<file path="config.mk">
export PLATFORM = ihp-sg13g2
export DESIGN_NAME = ad_capture
export DESIGN_NICKNAME = d
export VERILOG_FILES = /design/src/rtl/ad_capture.sv
export SDC_FILE = /design/constraint.sdc
export NUM_CORES = 1
export LEC_CHECK = 0
export BUFFER_PORTS_ARGS = -buffer_cell sg13g2_buf_1
export CAP_MARGIN = 20
export CORE_MARGIN = 30
export CORE_UTILIZATION = 50
export CTS_CLUSTER_SIZE = 5
export DETAILED_ROUTE_END_ITERATION = 12
export PLACE_DENSITY = 0.8
export SYNTH_ARGS = -nofsm -noshare
export SYNTH_HDL_FRONTEND = slang
export SYNTH_SLANG_ARGS = --single-unit
</file>
<file path="constraint.sdc">
create_clock -name clk_sys -period 1.3 [get_ports clk_sys]
set_input_delay 0.065 -clock clk_sys [delete_from_list [all_inputs] [get_ports clk_sys]]
set_output_delay 0.065 -clock clk_sys [all_outputs]
set_load 0.01 [all_outputs]
</file>
<file path="src/rtl/ad_capture.sv">
// ---------------------------------------------------------------------------
// ad_capture -- serial ADC front end for one AD7476-class channel.
//
// Frames a 16-bit read (LEAD_BITS leading zeros + DATA_W data bits, MSB
// first) every SAMPLE_PERIOD clk_sys cycles while en is high. Each captured
// sample is presented on dout with a one-cycle dout_vld strobe.
//
// Ports:
//   clk_sys    in   system clock
//   rst_n      in   asynchronous active-low reset
//   en         in   enable periodic conversion
//   cs_n       out  ADC chip select, active low
//   sclk       out  ADC serial clock, idles high
//   sdata      in   ADC serial data (ADC updates on sclk falling edge)
//   dout       out  last captured sample
//   dout_vld   out  one-cycle strobe, dout valid
//   frame_err  out  one-cycle strobe with dout_vld when a leading bit was 1
//   ovr        out  sticky: a period tick arrived while not idle
//   busy       out  high while a frame is in progress
//
// Configuration macro: AD_AVG_EN -- when defined, four consecutive frames
// are averaged (boxcar, truncating) and dout_vld fires once per four frames.
// ---------------------------------------------------------------------------
module ad_capture #(
  parameter int HALF_DIV      = 2,
  parameter int SAMPLE_PERIOD = 100,
  parameter int LEAD_BITS     = 4,
  parameter int DATA_W        = 12
) (
  input  logic              clk_sys,
  input  logic              rst_n,
  input  logic              en,
  output logic              cs_n,
  output logic              sclk,
  input  logic              sdata,
  output logic [DATA_W-1:0] dout,
  output logic              dout_vld,
  output logic              frame_err,
  output logic              ovr,
  output logic              busy
);

  localparam int FRAME = LEAD_BITS + DATA_W;
  localparam int CW    = $clog2(SAMPLE_PERIOD + 1);
  localparam int HW    = $clog2(HALF_DIV + 1);
  localparam int BW    = $clog2(FRAME + 1);

  localparam logic [1:0] S_IDLE  = 2'd0;
  localparam logic [1:0] S_SETUP = 2'd1;
  localparam logic [1:0] S_SHIFT = 2'd2;
  localparam logic [1:0] S_DONE  = 2'd3;

  logic [1:0]        state_q, state_d;
  logic [CW-1:0]     cnt_q, cnt_d;
  logic [HW-1:0]     hcnt_q, hcnt_d;
  logic [BW-1:0]     bit_q, bit_d;
  logic [FRAME-1:0]  sreg_q, sreg_d;
  logic              cs_n_q, cs_n_d;
  logic              sclk_q, sclk_d;
  logic [DATA_W-1:0] dout_q, dout_d;
  logic              vld_q, vld_d;
  logic              ferr_q, ferr_d;
  logic              ovr_q, ovr_d;
  logic              busy_q, busy_d;

  logic tick;
  logic half_end;
  logic sample_err;

`ifdef AD_AVG_EN
  logic [DATA_W+1:0] acc_q, acc_d;
  logic [1:0]        ph_q, ph_d;
  logic              eacc_q, eacc_d;
  logic [DATA_W+1:0] avg_sum;

  assign avg_sum = acc_q + {2'b00, sreg_q[DATA_W-1:0]};
`endif

  assign tick       = en && (cnt_q == '0);
  assign half_end   = (hcnt_q == HW'(HALF_DIV - 1));
  assign sample_err = |sreg_q[FRAME-1:DATA_W];

  always_comb begin
    state_d = state_q;
    hcnt_d  = hcnt_q;
    bit_d   = bit_q;
    sreg_d  = sreg_q;
    cs_n_d  = cs_n_q;
    sclk_d  = sclk_q;
    dout_d  = dout_q;
    vld_d   = 1'b0;
    ferr_d  = 1'b0;
    ovr_d   = ovr_q;
    busy_d  = busy_q;
`ifdef AD_AVG_EN
    acc_d   = acc_q;
    ph_d    = ph_q;
    eacc_d  = eacc_q;
`endif

    // Period counter free-runs while enabled and parks at 0 otherwise, so
    // the first start happens the cycle after en is first seen high.
    if (!en) begin
      cnt_d = '0;
    end else if (cnt_q == CW'(SAMPLE_PERIOD - 1)) begin
      cnt_d = '0;
    end else begin
      cnt_d = cnt_q + 1'b1;
    end

    // Ticks that land outside IDLE (including DONE) are dropped and flagged.
    if (tick && (state_q != S_IDLE)) begin
      ovr_d = 1'b1;
    end

    case (state_q)
      S_IDLE: begin
        if (tick) begin
          state_d = S_SETUP;
          cs_n_d  = 1'b0;
          busy_d  = 1'b1;
          hcnt_d  = '0;
        end
      end
      S_SETUP: begin
        if (half_end) begin
          state_d = S_SHIFT;
          sclk_d  = 1'b0;
          hcnt_d  = '0;
          bit_d   = '0;
        end else begin
          hcnt_d = hcnt_q + 1'b1;
        end
      end
      S_SHIFT: begin
        if (!half_end) begin
          hcnt_d = hcnt_q + 1'b1;
        end else begin
          hcnt_d = '0;
          if (!sclk_q) begin
            // Capture on the cycle sclk is driven 0->1; data has been
            // stable since the previous falling edge.
            sclk_d = 1'b1;
            sreg_d = {sreg_q[FRAME-2:0], sdata};
          end else if (bit_q == BW'(FRAME - 1)) begin
            state_d = S_DONE;
            cs_n_d  = 1'b1;
            busy_d  = 1'b0;
          end else begin
            bit_d  = bit_q + 1'b1;
            sclk_d = 1'b0;
          end
        end
      end
      S_DONE: begin
        state_d = S_IDLE;
`ifdef AD_AVG_EN
        if (ph_q == 2'd3) begin
          dout_d = avg_sum[DATA_W+1:2];
          vld_d  = 1'b1;
          ferr_d = eacc_q | sample_err;
          acc_d  = '0;
          ph_d   = '0;
          eacc_d = 1'b0;
        end else begin
          acc_d  = avg_sum;
          ph_d   = ph_q + 1'b1;
          eacc_d = eacc_q | sample_err;
        end
`else
        dout_d = sreg_q[DATA_W-1:0];
        vld_d  = 1'b1;
        ferr_d = sample_err;
`endif
      end
      default: begin
        state_d = S_IDLE;
      end
    endcase

`ifdef AD_AVG_EN
    // Averaging restarts from an empty window whenever conversion is disabled.
    if (!en) begin
      acc_d  = '0;
      ph_d   = '0;
      eacc_d = 1'b0;
    end
`endif
  end

  always_ff @(posedge clk_sys or negedge rst_n) begin
    if (!rst_n) begin
      state_q <= S_IDLE;
      cnt_q   <= '0;
      hcnt_q  <= '0;
      bit_q   <= '0;
      sreg_q  <= '0;
      cs_n_q  <= 1'b1;
      sclk_q  <= 1'b1;
      dout_q  <= '0;
      vld_q   <= 1'b0;
      ferr_q  <= 1'b0;
      ovr_q   <= 1'b0;
      busy_q  <= 1'b0;
`ifdef AD_AVG_EN
      acc_q   <= '0;
      ph_q    <= '0;
      eacc_q  <= 1'b0;
`endif
    end else begin
      state_q <= state_d;
      cnt_q   <= cnt_d;
      hcnt_q  <= hcnt_d;
      bit_q   <= bit_d;
      sreg_q  <= sreg_d;
      cs_n_q  <= cs_n_d;
      sclk_q  <= sclk_d;
      dout_q  <= dout_d;
      vld_q   <= vld_d;
      ferr_q  <= ferr_d;
      ovr_q   <= ovr_d;
      busy_q  <= busy_d;
`ifdef AD_AVG_EN
      acc_q   <= acc_d;
      ph_q    <= ph_d;
      eacc_q  <= eacc_d;
`endif
    end
  end

  assign cs_n      = cs_n_q;
  assign sclk      = sclk_q;
  assign dout      = dout_q;
  assign dout_vld  = vld_q;
  assign frame_err = ferr_q;
  assign ovr       = ovr_q;
  assign busy      = busy_q;

endmodule

</file>
<file path="ihp-sg13g2_excerpts/config.mk">
# Some lines of ihp-sg13g2/config.mk
# A value set with ?= is a default, which the design's own settings replace.
export DONT_USE_CELLS += \
sg13g2_lgcp_1 \
sg13g2_sighold \
sg13g2_slgcp_1 \
sg13g2_dfrbp_2
export IO_PLACER_V ?= Metal2
export IO_PLACER_H ?= Metal3
export CORE_MARGIN ?= 17.5
export PLACE_DENSITY ?= 0.65
export MIN_ROUTING_LAYER    ?= Metal2
export MAX_ROUTING_LAYER    ?= Metal5
</file>
<file path="ihp-sg13g2_excerpts/tech.lef">
# Some lines of ihp-sg13g2/lef/sg13g2_tech.lef
LAYER Metal1
  TYPE ROUTING ;
  DIRECTION HORIZONTAL ;
  PITCH 0.42 ;
  WIDTH 0.16 ;
END Metal1
LAYER Metal2
  TYPE ROUTING ;
  DIRECTION VERTICAL ;
  PITCH 0.48 ;
  WIDTH 0.20 ;
END Metal2
LAYER Metal3
  TYPE ROUTING ;
  DIRECTION HORIZONTAL ;
  PITCH 0.42 ;
  WIDTH 0.20 ;
END Metal3
LAYER Metal4
  TYPE ROUTING ;
  DIRECTION VERTICAL ;
  PITCH 0.48 ;
  WIDTH 0.20 ;
END Metal4
LAYER Metal5
  TYPE ROUTING ;
  DIRECTION HORIZONTAL ;
  PITCH 0.42 ;
  WIDTH 0.20 ;
END Metal5
# Some lines of ihp-sg13g2/lef/sg13g2_stdcell.lef
SITE CoreSite
  CLASS CORE ;
  SIZE 0.48 BY 3.78 ;
END CoreSite
</file>
<file path="ihp-sg13g2_excerpts/setRC.tcl">
# Some lines of ihp-sg13g2/setRC.tcl
# kohm/um and pF/um, for estimates until the routed wires are extracted.
set_layer_rc -layer Metal2 -resistance 2.53519E-03 -capacitance 1.69121E-04
set_layer_rc -layer Metal3 -resistance 1.54329E-03 -capacitance 1.82832E-04
set_layer_rc -layer Metal4 -resistance 6.31424E-04 -capacitance 1.66454E-04
set_layer_rc -layer Metal5 -resistance 6.84051E-04 -capacitance 8.57431E-05
set_wire_rc -signal -resistance 2.07259E-03 -capacitance 1.73072E-04
set_wire_rc -clock -resistance 2.48603E-03 -capacitance 1.44812E-04
</file>
<file path="ihp-sg13g2_excerpts/cells.lib">
/* An excerpt, not the whole library; the values are those that the flow read. Cells: for some kinds
   of gate, the type with the most instances after synthesis of the first run. Some cells of the
   worst setup path after layout of the first run are included. Some of that path's arcs have their
   delay table, in full. The other tables are samples, cut to their first index points. Everything
   else is left out. */
/* ihp-sg13g2/lib/sg13g2_stdcell_typ_1p20V_25C.lib */
library (sg13g2_stdcell_typ_1p20V_25C) {
  delay_model : table_lookup;
  capacitive_load_unit (1,pf);
  leakage_power_unit : "1pW";
  time_unit : "1ns";
  voltage_unit : "1V";
  input_threshold_pct_fall : 50;
  input_threshold_pct_rise : 50;
  nom_temperature : 25;
  nom_voltage : 1.2;
  output_threshold_pct_fall : 50;
  output_threshold_pct_rise : 50;
  slew_lower_threshold_pct_fall : 20;
  slew_lower_threshold_pct_rise : 20;
  slew_upper_threshold_pct_fall : 80;
  slew_upper_threshold_pct_rise : 80;
  operating_conditions (sg13g2_stdcell_typ_1p20V_25C) {
    process : 1;
    temperature : 25;
    voltage : 1.2;
  }
  power_lut_template (POWER_7x7ds1) {
    variable_1 : input_transition_time;
    variable_2 : total_output_net_capacitance;
  }
  lu_table_template (TIMING_DELAY_7x7ds1) {
    variable_1 : input_net_transition;
    variable_2 : total_output_net_capacitance;
  }
  power_lut_template (passive_POWER_7x1ds1) {
    variable_1 : input_transition_time;
  }
  cell (sg13g2_dfrbpq_1) {
    area : 48.9888;
    cell_leakage_power : 510.516;
    pin (Q) {
      direction : "output";
      function : "IQ";
      max_capacitance : 0.3;
      timing () {
        related_pin : "CLK";
        timing_sense : non_unate;
        timing_type : rising_edge;
        cell_rise (TIMING_DELAY_7x7ds1) {
          index_1 ("0.0186, 0.0966, 0.174, 0.3294, 0.6408, 1.263, 2.5074");
          index_2 ("0.001, 0.0234, 0.039, 0.0648, 0.108, 0.18, 0.3");
          values ( \
            "0.156312, 0.221556, 0.264872, 0.336742, 0.456284, 0.655461, 0.98727", \
            "0.193883, 0.259702, 0.303134, 0.374646, 0.494267, 0.693571, 1.02603", \
            "0.219552, 0.28525, 0.328671, 0.400172, 0.519756, 0.718981, 1.05283", \
            "0.258003, 0.323679, 0.367198, 0.438686, 0.558207, 0.75734, 1.0894", \
            "0.313349, 0.378983, 0.422406, 0.494019, 0.613563, 0.812697, 1.14462", \
            "0.389671, 0.455303, 0.498808, 0.570266, 0.689911, 0.889149, 1.22102", \
            "0.492522, 0.55849, 0.601935, 0.673454, 0.793027, 0.992345, 1.32417" \
          );
        }
      }
    }
    pin (CLK) {
      direction : "input";
      capacitance : 0.00276968;
      internal_power () {
        rise_power (passive_POWER_7x1ds1) {
          index_1 ("0.0186, 0.0966");
          values ( \
            "0.0110468, 0.0106605" \
          );
        }
      }
    }
    pin (D) {
      direction : "input";
      capacitance : 0.00141962;
    }
    pin (RESET_B) {
      direction : "input";
      capacitance : 0.00508666;
    }
    ff (IQ,IQN) {
      clear : "RESET_B'";
      clocked_on : "CLK";
      next_state : "D";
    }
  }
  cell (sg13g2_inv_1) {
    area : 5.4432;
    cell_leakage_power : 63.0032;
    pin (Y) {
      direction : "output";
      function : "!(A)";
      max_capacitance : 0.3;
    }
    pin (A) {
      direction : "input";
      capacitance : 0.00286745;
    }
  }
  cell (sg13g2_mux2_1) {
    area : 18.144;
    cell_leakage_power : 246.339;
    pin (X) {
      direction : "output";
      function : "(!S*A0)+(S*A1)";
      max_capacitance : 0.3;
      internal_power () {
        related_pin : "S";
        rise_power (POWER_7x7ds1) {
          index_1 ("0.0186, 0.0966, 0.174");
          index_2 ("0.001, 0.0234");
          values ( \
            "0.00907677, 0.00945737", \
            "0.00898543, 0.00934673", \
            "0.00895423, 0.00924473" \
          );
        }
      }
    }
    pin (A0) {
      direction : "input";
      capacitance : 0.00278055;
    }
    pin (A1) {
      direction : "input";
      capacitance : 0.00288461;
    }
    pin (S) {
      direction : "input";
      capacitance : 0.00505031;
    }
  }
  cell (sg13g2_nand2_1) {
    area : 7.2576;
    cell_leakage_power : 81.2456;
    pin (Y) {
      direction : "output";
      function : "!(A*B)";
      max_capacitance : 0.3;
    }
    pin (A) {
      direction : "input";
      capacitance : 0.00288593;
    }
    pin (B) {
      direction : "input";
      capacitance : 0.00297812;
    }
  }
  cell (sg13g2_nand3_1) {
    area : 9.072;
    pin (Y) {
      direction : "output";
      function : "!(A*B*C)";
      max_capacitance : 0.3;
      timing () {
        related_pin : "B";
        timing_sense : negative_unate;
        timing_type : combinational;
        cell_fall (TIMING_DELAY_7x7ds1) {
          index_1 ("0.0186, 0.0966, 0.174, 0.3294, 0.6408, 1.263, 2.5074");
          index_2 ("0.001, 0.0234, 0.039, 0.0648, 0.108, 0.18, 0.3");
          values ( \
            "0.0533148, 0.188643, 0.281644, 0.435409, 0.692412, 1.12095, 1.83511", \
            "0.0793009, 0.223065, 0.316535, 0.470481, 0.727995, 1.15692, 1.87092", \
            "0.0964369, 0.254611, 0.349713, 0.504202, 0.761771, 1.19054, 1.9057", \
            "0.119542, 0.308527, 0.411013, 0.569884, 0.82877, 1.25777, 1.97299", \
            "0.151558, 0.395689, 0.514605, 0.689952, 0.960926, 1.39386, 2.10871", \
            "0.19783, 0.52577, 0.675432, 0.886294, 1.19177, 1.65365, 2.38264", \
            "0.268195, 0.709684, 0.911292, 1.18024, 1.55747, 2.09096, 2.88425" \
          );
        }
      }
    }
    pin (A) {
      direction : "input";
      capacitance : 0.00287977;
    }
    pin (B) {
      direction : "input";
      capacitance : 0.00300949;
    }
    pin (C) {
      direction : "input";
      capacitance : 0.00297917;
    }
  }
  cell (sg13g2_nor2b_1) {
    area : 9.072;
    pin (Y) {
      direction : "output";
      function : "!(A+!B_N)";
      max_capacitance : 0.3;
      timing () {
        related_pin : "B_N";
        timing_sense : positive_unate;
        timing_type : combinational;
        cell_rise (TIMING_DELAY_7x7ds1) {
          index_1 ("0.0186, 0.0966, 0.174, 0.3294, 0.6408, 1.263, 2.5074");
          index_2 ("0.001, 0.0234, 0.039, 0.0648, 0.108, 0.18, 0.3");
          values ( \
            "0.0718906, 0.203199, 0.292994, 0.441362, 0.689935, 1.10338, 1.79305", \
            "0.105429, 0.236985, 0.327056, 0.475574, 0.724119, 1.13847, 1.82787", \
            "0.126989, 0.258726, 0.348764, 0.49739, 0.746092, 1.15988, 1.85035", \
            "0.15766, 0.290193, 0.380441, 0.529099, 0.777586, 1.19165, 1.88131", \
            "0.199678, 0.335331, 0.425212, 0.574097, 0.822785, 1.23694, 1.92687", \
            "0.257633, 0.399417, 0.489182, 0.638048, 0.887326, 1.3009, 1.99071", \
            "0.33249, 0.488753, 0.578974, 0.728364, 0.977157, 1.39116, 2.08124" \
          );
        }
      }
    }
    pin (A) {
      direction : "input";
      capacitance : 0.00292348;
    }
    pin (B_N) {
      direction : "input";
      capacitance : 0.00226593;
    }
  }
  cell (sg13g2_o21ai_1) {
    area : 9.072;
    cell_leakage_power : 126.64;
    pin (Y) {
      direction : "output";
      function : "!((A1+A2)*B1)";
      max_capacitance : 0.3;
    }
    pin (A1) {
      direction : "input";
      capacitance : 0.00337155;
    }
    pin (A2) {
      direction : "input";
      capacitance : 0.0033406;
    }
    pin (B1) {
      direction : "input";
      capacitance : 0.00320963;
    }
  }
}
</file>
== Cells and area after synthesis of the first run, for the excerpt's cell types ==
{| class="wikitable"
|+ Cells by type
! cell !! number !! area (µm²)
|-
| dfrbpq_1 || 50 || 2449.4
|-
| mux2_1 || 28 || 508.0
|-
| o21ai_1 || 11 || 99.8
|-
| nand2_1 || 11 || 79.8
|-
| inv_1 || 10 || 54.4
|-
| nand3_1 || 9 || 81.6
|-
| nor2b_1 || 5 || 45.4
|-
| other types (21) || 56 || 651.2
|-
| total || 180 || 3969.7
|}

== Cell delays on the worst setup path of the routed design of the first run ==
Loads are pin plus wire capacitance. Wire resistance can move a delay away from a plain table lookup.

* Path type: register to register
* Clock arrival at the launching flip-flop: 0.2364 ns

{| class="wikitable"
|+ Arcs
! cell !! pins !! edge in and out !! wire delay to the input (ns) !! input slew (ns) !! output load (pF) !! cell delay (ns)
|-
| dfrbpq_1 || CLK->Q || rise->rise || 0.0000 || 0.0514 || 0.0288 || 0.2525
|-
| nor2b_1 || B_N->Y || rise->rise || 0.0002 || 0.1227 || 0.0121 || 0.1778
|-
| nand3_1 || B->Y || rise->fall || 0.0000 || 0.1177 || 0.0088 || 0.1351
|-
| buf_1 || A->X || fall->fall || 0.0000 || 0.1023 || 0.0525 || 0.2080
|-
| mux2_1 || S->X || fall->rise || 0.0006 || 0.1669 || 0.0025 || 0.1723
|}

* Data arrival time: 1.1830 ns
* Data required time: 1.4182 ns
* Path slack: 0.2352 ns

==> flow_summary.toml, run 1 <==
[yosys]
synth-seq-cells = 50
synth_area_leaders = "dfrbpq_1 62%, mux2_1 13%, o21ai_1 2.5%"
synthesis.nets = 184
synth_cells = 180
yosysTopAreaCell = "dfrbpq_1"
yosys_warnings = 1
syn_area_per_cell_um2 = 22.1
netlist.area_leader.share_pct = 61.7
seq_area_frac_synth_pct = 61.7
synth_cell_types = 28
synth_area_mm2 = 0.00397

[sta]
finalWorstSetupSlack_ns = 0.235
rsz0062_at_grt = "no"
worst_pin_slew_ns = 0.221
whs_ns = 0.0342
post-route-min-period_ns = 1.06
hold_viol = 0
maxSlewViolCount = 0
period_share_pct = 81.9
slew-limit-headroom_pct = 91.2
drv_fanout = 0
finalSetupViolations = 0
fmax_mhz = 939
fin_worst_skew_ns = 0.00796
setup_tns_ns = 0

[grt]
antenna_found_initial = 0
grt_pass1_vias = 1483
grt_max_degree = 9
overflow = 0
grt_usage_pct = 3.54
grt_pass1_wl_um = 8740

[cells_and_area]
stdcell_area_mm2 = 0.00433
final_cells = 230
nets = 230
fillCellCount = 398
antenna_cells = 0
fin_util_pct = 56.1
area_growth_pct = 9.14
layout-drive-gt1-share_pct = 6.96

[setup_path]
endpoint_kind = "flip-flop"
crit_path_max_fanout = 8
cp.arrival_ns = 1.18
start_kind = "flip-flop"
critPathKind = "reg2reg"
crit_required_ns = 1.42

[routing]
wl_per_cell_um = 23.7
totalWireLength_um = 5440
postRouteAntennaNets = 0
first_iter_violations = 57
drc = 0
via_count = 1409
via_per_inst = 6.13
drt-pass1-iter-count = 4

[min_path]
hp-class = "in2reg"

[pwr]
total_power_mw = 2.73
power_density_mw_per_mm2 = 631
leakage_nw = 235
ir_drop_mv = 5.17

[floorplan]
rows = 23
tap_cells = 0
initial_core_util_pct = 51.4
fp.dieArea_mm2 = 0.0222
core_mm2 = 0.00772
die_x_um = 149
io_pins = 22
die_h_um = 149

[clock_network]
post-cts-setup-buffers = 0
holdBufCountCts = 0
h-tree-depth = 3
worstSkewPairLatency_ns = 0.24
cts_buffers = 9
tritoncts = "built"
clockBufferDepth = 2
ctsResizeCount = 0
clkTransAtPathRegs_ns = 0.05
cts.sinks = 50
cts-root-buf = "buf_4"

[placement]
placedCellCount = 214
portBuffers = 21
gp_congestion = 0.474
placed_cell_area_mm2 = 0.00415
pre_cts_ws_ns = 0.242
dpl.hpwl_um = 4150

[flow_run]
drv_cap = 0

[status]
status = "completed"
## registers in the layout (all words and copies together), names as in the netlist
register,flops
bit_q,5
busy,1
cnt_q,7
cs_n,1
dout,12
dout_vld,1
frame_err,1
hcnt_q,2
ovr,1
sclk,1
sreg_q,16
state_q,2
## cell type report
cell class | count | area [um2] | area share [%]
clock buffer | 9 | 131 | 3.02
clock inverter | 6 | 32.7 | 0.754
inverter | 10 | 54.4 | 1.26
multi-input combinational | 113 | 1350 | 31.2
sequential | 50 | 2450 | 56.5
timing repair buffer | 42 | 314 | 7.24
## critical path, stage by stage, from the launching register on
cell      delay (ns)
dfrbpq_1        0.25
nor2b_1         0.18
nand3_1         0.14
buf_1           0.21
mux2_1          0.17
## routing by layer
metal / track usage, % / wire (um) / share of wire, %
Metal2: 8.75 / 2950 / 54
Metal4: 0 / 68 / 1.3
Metal5: 0 / 0 / 0
Metal3: 5.74 / 2420 / 44
## synthesized netlist by cell type (all sizes together)
| library cell | number |
|---|---|
| dfrbpq | 50 |
| nand2b | 5 |
| xnor2 | 2 |
| and3 | 2 |
| nor2b | 7 |
| nor2 | 7 |
| nand3b | 2 |
| or4 | 1 |
| buf | 7 |
| a221oi | 1 |
| nand4 | 4 |
| nor4 | 1 |
| o21ai | 11 |
| nor3 | 5 |
| inv | 10 |
| xor2 | 2 |
| a22oi | 5 |
| mux2 | 28 |
| and2 | 6 |
| nand2 | 11 |
| a21oi | 4 |
| nand3 | 9 |
## power by group
part,switching [mW],internal (mW)
clock network,0.334,0.269
registers,0.0144,2.06
logic,0.0336,0.0255
total,0.382,2.35
## cells in the final DEF (no fill, tap or decap), drive strengths merged
cell type    Yosys  routed
buf              7      50
dfrbpq          50      50
nand2b           5       5
a22oi            5       5
a21oi            4       4
xor2             2       2
nor2             7       7
nand2           11      11
and3             2       2
nor4             1       1
inv             10      16
nor3             5       5
xnor2            2       2
and2             6       6
nand3b           2       2
nand3            9       9
or4              1       1
o21ai           11      11
dlygate4sd3      0       1
a221oi           1       1
mux2            28      28
nor2b            7       7
nand4            4       4
## final timing paths
kind	end	from	slack, ns	depth (start not counted)
worst max-delay path	sreg_q[7]	hcnt_q[0]	0.24	4
worst min-delay path	cnt_q[1]	en	0.03	2
worst max register to register	sreg_q[7]	hcnt_q[0]	0.24	4
worst min register to register	busy	busy	0.29	2
max in group asynchronous	bit_q[3]	rst_n	0.80	3
min in group asynchronous	sreg_q[10]	rst_n	0.22	2
## cells by family after synthesis
family                    count (synthesis)  share of synthesized area, %
AOI/OAI and AO/OA                        21                          5.16
xor gates and xnor gates                  4                          1.46
buffers and inverters                    17                          4.25
DFF                                      50                          61.7
muxes                                    28                          12.8
and+or+nand+nor                          60                          14.6
No activity file was read; power rests on OpenSTA's default activity.
==> run 2, diff against run 1 <==
Clock period 1.3 ns to 1.1 ns, I/O delays scaled along.
==> flow_summary.toml, run 2 (synthesized netlist as in run 1, its figures left out) <==
[sta]
setup_tns_ns = 0
slew-limit-headroom_pct = 90.4
fmax_mhz = 973
hold_viol = 0
finalSetupViolations = 0
fin_worst_skew_ns = 0.00477
period_share_pct = 93.4
post-route-min-period_ns = 1.03
rsz0062_at_grt = "no"
drv_fanout = 0
maxSlewViolCount = 0
worst_pin_slew_ns = 0.241

[clock_network]
h-tree-depth = 3
ctsResizeCount = 0
post-cts-setup-buffers = 0
cts-root-buf = "buf_4"
cts_buffers = 9
holdBufCountCts = 0
clkTransAtPathRegs_ns = 0.05
clockBufferDepth = 2
cts.sinks = 50
worstSkewPairLatency_ns = 0.23
tritoncts = "built"

[floorplan]
die_h_um = 149
io_pins = 22
die_x_um = 149
initial_core_util_pct = 51.4
fp.dieArea_mm2 = 0.0222
core_mm2 = 0.00772
rows = 23
tap_cells = 0

[setup_path]
cp.arrival_ns = 1.14
r2r_slack_ns = 0.07
crit_path_max_fanout = 4
crit_required_ns = 1.21
crit_family = "simple AND/OR/NAND/NOR gates"
crit_chain = "nor2b_1 > nand3_1 > buf_2 > mux2_1"
critPathKind = "reg2reg"
r2r_start = "hcnt_q[0]"
endpoint_kind = "flip-flop"
critical-path-slowest-cell = "nand3_1"
reg2reg_to = "sreg_q[12]"
reg2regPathDepth = 4
start_kind = "flip-flop"
cp.buffers_inverters = 1
max_stage_delay_ns = 0.26

[min_path]
hold_depth = 2
min-delay-start = "sdata"
hp-class = "in2reg"
min_to = "sreg_q[0]"

[grt]
grt_usage_pct = 3.67
grt_pass1_vias = 1476
use_metal3_pct = 5.53
use_metal4_pct = 0.0410
grt_pass1_wl_um = 9140
overflow = 0
busiest_layer = "Metal2"
metal2_usage_pct = 9.55
antenna_found_initial = 0
grt_max_degree = 9

[cells_and_area]
antenna_cells = 0
largest_reg_flops = 16
area_growth_pct = 11.8
fillCellCount = 402
top_register = "sreg_q"
nets = 235
stdcell_area_mm2 = 0.00444
final_cell_mix = "50 x dfrbpq_1, 36 x buf_1, 28 x mux2_1"
final_common_cell = "dfrbpq_1"
final_cells = 235
layout-drive-gt1-share_pct = 11.1

[placement]
portBuffers = 21
placedCellCount = 219
gp_congestion = 0.473
dpl.hpwl_um = 4500
placed_cell_area_mm2 = 0.00426

[pwr]
ir_drop_mv = 6.87
power_density_mw_per_mm2 = 729
leakage_nw = 231

[routing]
totalWireLength_um = 5850
postRouteAntennaNets = 0
drt-pass1-iter-count = 5
routed-wl-metal3_um = 2400
drc = 0
first_iter_violations = 133
via_count = 1429
wl_metal4_um = 127
via_per_inst = 6.08
wl_per_cell_um = 24.9
drt-metal2-wl_um = 3320

[status]
status = "completed"

[flow_run]
drv_cap = 0
-- run 2: cell count changes in the layout (fill, tap and decap cells not counted), sizes merged --
cell,previous run,this run
buf,50,55
-- run 2: through the flow --
step                power (mW)  utilization, %  worst slack [ns]  hold slack, ns
detailed placement        2.56            55.2            0.0979           0.249
global route              3.30            57.5            0.0221          0.0227
CTS                       3.24            57.3            0.0803         0.00203
global placement          2.55            55.2             0.128           0.246
finish                    3.23            57.5            0.0724          0.0349
floorplan                 2.51               -             0.168           0.152
-- run 2: final cells by class --
| cell class | instances | area (um2) | area share [%] |
|---|---|---|---|
| clock inverters | 6 | 32.7 | 0.736 |
| clock buffers | 9 | 131 | 2.94 |
| flip-flops and latches | 50 | 2450 | 55.2 |
| inverters | 10 | 54.4 | 1.23 |
| repair buffers | 47 | 419 | 9.44 |
| multi-input cells | 113 | 1350 | 30.5 |
-- run 2: power breakdown --
part           total, mW  internal, mW  switching [mW]
clock              0.707         0.318           0.389
sequential          2.45          2.43          0.0179
combinational     0.0789        0.0363          0.0426
-- run 2: worst max-delay path by stage --
stage	startpoint	endpoint	cells past startpoint
floorplan	state_q[0]	bit_q[0]	5
detailed placement	hcnt_q[0]	sreg_q[12]	4
CTS	hcnt_q[0]	sreg_q[12]	4
finish	hcnt_q[0]	sreg_q[12]	4
global route	state_q[1]	sreg_q[12]	4
global placement	hcnt_q[0]	sreg_q[13]	4
-- run 2: worst register-to-register path: cells and delay by family, from the launching register on --
family	cells	stage delay, ns
buffers and inverters	1	0.17
DFF	1	0.18
muxes	1	0.14
and+or+nand+nor	2	0.42
-- run 2: routing by layer --
layer | up-vias | share of wire [%]
Metal4 | 0 | 2.2
Metal5 | - | 0
Metal1 | 767 | -
Metal3 | 22 | 41
Metal2 | 640 | 57
==> run 3, diff against run 2 <==
Settings changed: CORE_UTILIZATION 50 to 55, PLACE_DENSITY 0.8 to 0.86.
==> flow_summary.toml, run 3 (synthesized netlist as in run 1, its figures left out) <==
[status]
status = "completed"

[clock_network]
holdBufCountCts = 0
tritoncts = "built"
ctsResizeCount = 0
clockBufferDepth = 2
worstSkewPairLatency_ns = 0.22
clkTransAtPathRegs_ns = 0.05
cts_buffers = 9
cts-root-buf = "buf_4"
cts.sinks = 50
h-tree-depth = 3
post-cts-setup-buffers = 0

[routing]
wl_per_cell_um = 23.5
via_count = 1350
first_iter_violations = 70
drc = 0
totalWireLength_um = 5440
routed-wl-metal3_um = 2290
drt-pass1-iter-count = 4
via_per_inst = 5.84
drt-metal2-wl_um = 3030
postRouteAntennaNets = 0
wl_metal4_um = 126

[setup_path]
crit_required_ns = 1.20
cp.arrival_ns = 1.14
r2r_slack_ns = 0.07
critical-path-slowest-cell = "dfrbpq_1"
critPathKind = "reg2reg"
crit_chain = "nor2b_1 > nand3_1 > buf_2 > mux2_1"
max_stage_delay_ns = 0.25
reg2regPathDepth = 4
start_kind = "flip-flop"
endpoint_kind = "flip-flop"
r2r_start = "hcnt_q[0]"
crit_path_max_fanout = 8
reg2reg_to = "sreg_q[4]"

[pwr]
p_clk_share_pct = 21.4
netSwitchingFraction_pct = 13.3
comb_power_share_pct = 2.2
ir_drop_mv = 4.43
total_power_mw = 3.21
power_density_mw_per_mm2 = 736
p_seq_share_pct = 76.3
leakage_nw = 189
power_switching_mw = 0.427
intPower_mw = 2.78

[grt]
overflow = 0
grt_pass1_vias = 1378
grt_usage_pct = 3.49
grt_pass1_wl_um = 8480
grt_max_degree = 9
antenna_found_initial = 0

[floorplan]
rows = 22
core_mm2 = 0.00703
initial_core_util_pct = 56.5
io_pins = 22
tap_cells = 0
die_x_um = 145
fp.dieArea_mm2 = 0.0210
die_h_um = 145

[min_path]
min-delay-start = "en"
hold_depth = 2
hp-class = "in2reg"
min_to = "cnt_q[1]"

[cells_and_area]
fillCellCount = 359
nets = 231
final_cell_mix = "50 x dfrbpq_1, 38 x buf_1, 28 x mux2_1"
top_register = "sreg_q"
final_cells = 231
final_common_cell = "dfrbpq_1"
layout-drive-gt1-share_pct = 9.09
largest_reg_flops = 16
antenna_cells = 0
area_growth_pct = 9.69

[sta]
finalWorstSetupSlack_ns = 0.0659
post-route-min-period_ns = 1.03
rsz0062_at_grt = "yes"
fmax_mhz = 967
period_share_pct = 94.0
fin_worst_skew_ns = 0.00480
worst_pin_slew_ns = 0.234
drv_fanout = 0
maxSlewViolCount = 0
whs_ns = 0.0168
setup_tns_ns = 0
slew-limit-headroom_pct = 90.7
hold_viol = 0
finalSetupViolations = 0

[placement]
placedCellCount = 216
gp_congestion = 0.497
pre_cts_ws_ns = 0.0342
dpl.hpwl_um = 4210
portBuffers = 21

[flow_run]
drv_cap = 0
## run 3: routing by layer
metal | vias up | share of wire [%] | GRT usage (%)
Metal3 | 19 | 42 | 5.60
Metal4 | 0 | 2.3 | 0
Metal1 | 761 | - | -
Metal2 | 570 | 56 | 8.69
Metal5 | - | 0 | 0
## run 3: per-stage QoR
stage                     utilization [%]  cell area (um2)
after floorplan                         -             3970
after global placement               59.6             4190
after detailed placement             59.6             4190
after CTS                            61.9             4350
after global routing                 62.0             4350
final                                62.0             4350
## run 3: how the worst max path moves through the flow
stage / startpoint / to / slack [ns] / cells after the start
floorplan: state_q[0] / bit_q[0] / 0.17 / 5
global placement: hcnt_q[0] / sreg_q[4] / 0.09 / 4
detailed placement: hcnt_q[0] / sreg_q[4] / 0.03 / 4
CTS: hcnt_q[0] / sreg_q[4] / 0.01 / 4
global route: hcnt_q[0] / sreg_q[13] / -0.005 / 4
finish: hcnt_q[0] / sreg_q[4] / 0.07 / 4
## run 3: power by group through the flow
stage / registers [mW] / logic [mW] / clock network [mW]
final: 2.45 / 0.0712 / 0.687
after global placement: 2.48 / 0.0682 / 0
after global routing: 2.45 / 0.0767 / 0.766
after CTS: 2.45 / 0.0714 / 0.713
after detailed placement: 2.48 / 0.0712 / 0
after floorplan: 2.47 / 0.0316 / 0
## run 3: critical path, delay by kind of cell (launching register included)
kind,cells,cell delay (ns)
muxes,1,0.15
buffers and inverters,1,0.17
and+or+nand+nor,2,0.35
DFF,1,0.25
## run 3: cell type report
cell class	instances	area [um2]	area share [%]
clock buffer	9	131	3.00
sequential	50	2450	56.3
inverter	10	54.4	1.25
clock inverter	6	32.7	0.750
multi-input combinational	113	1350	31.0
timing repair buffer	43	336	7.71
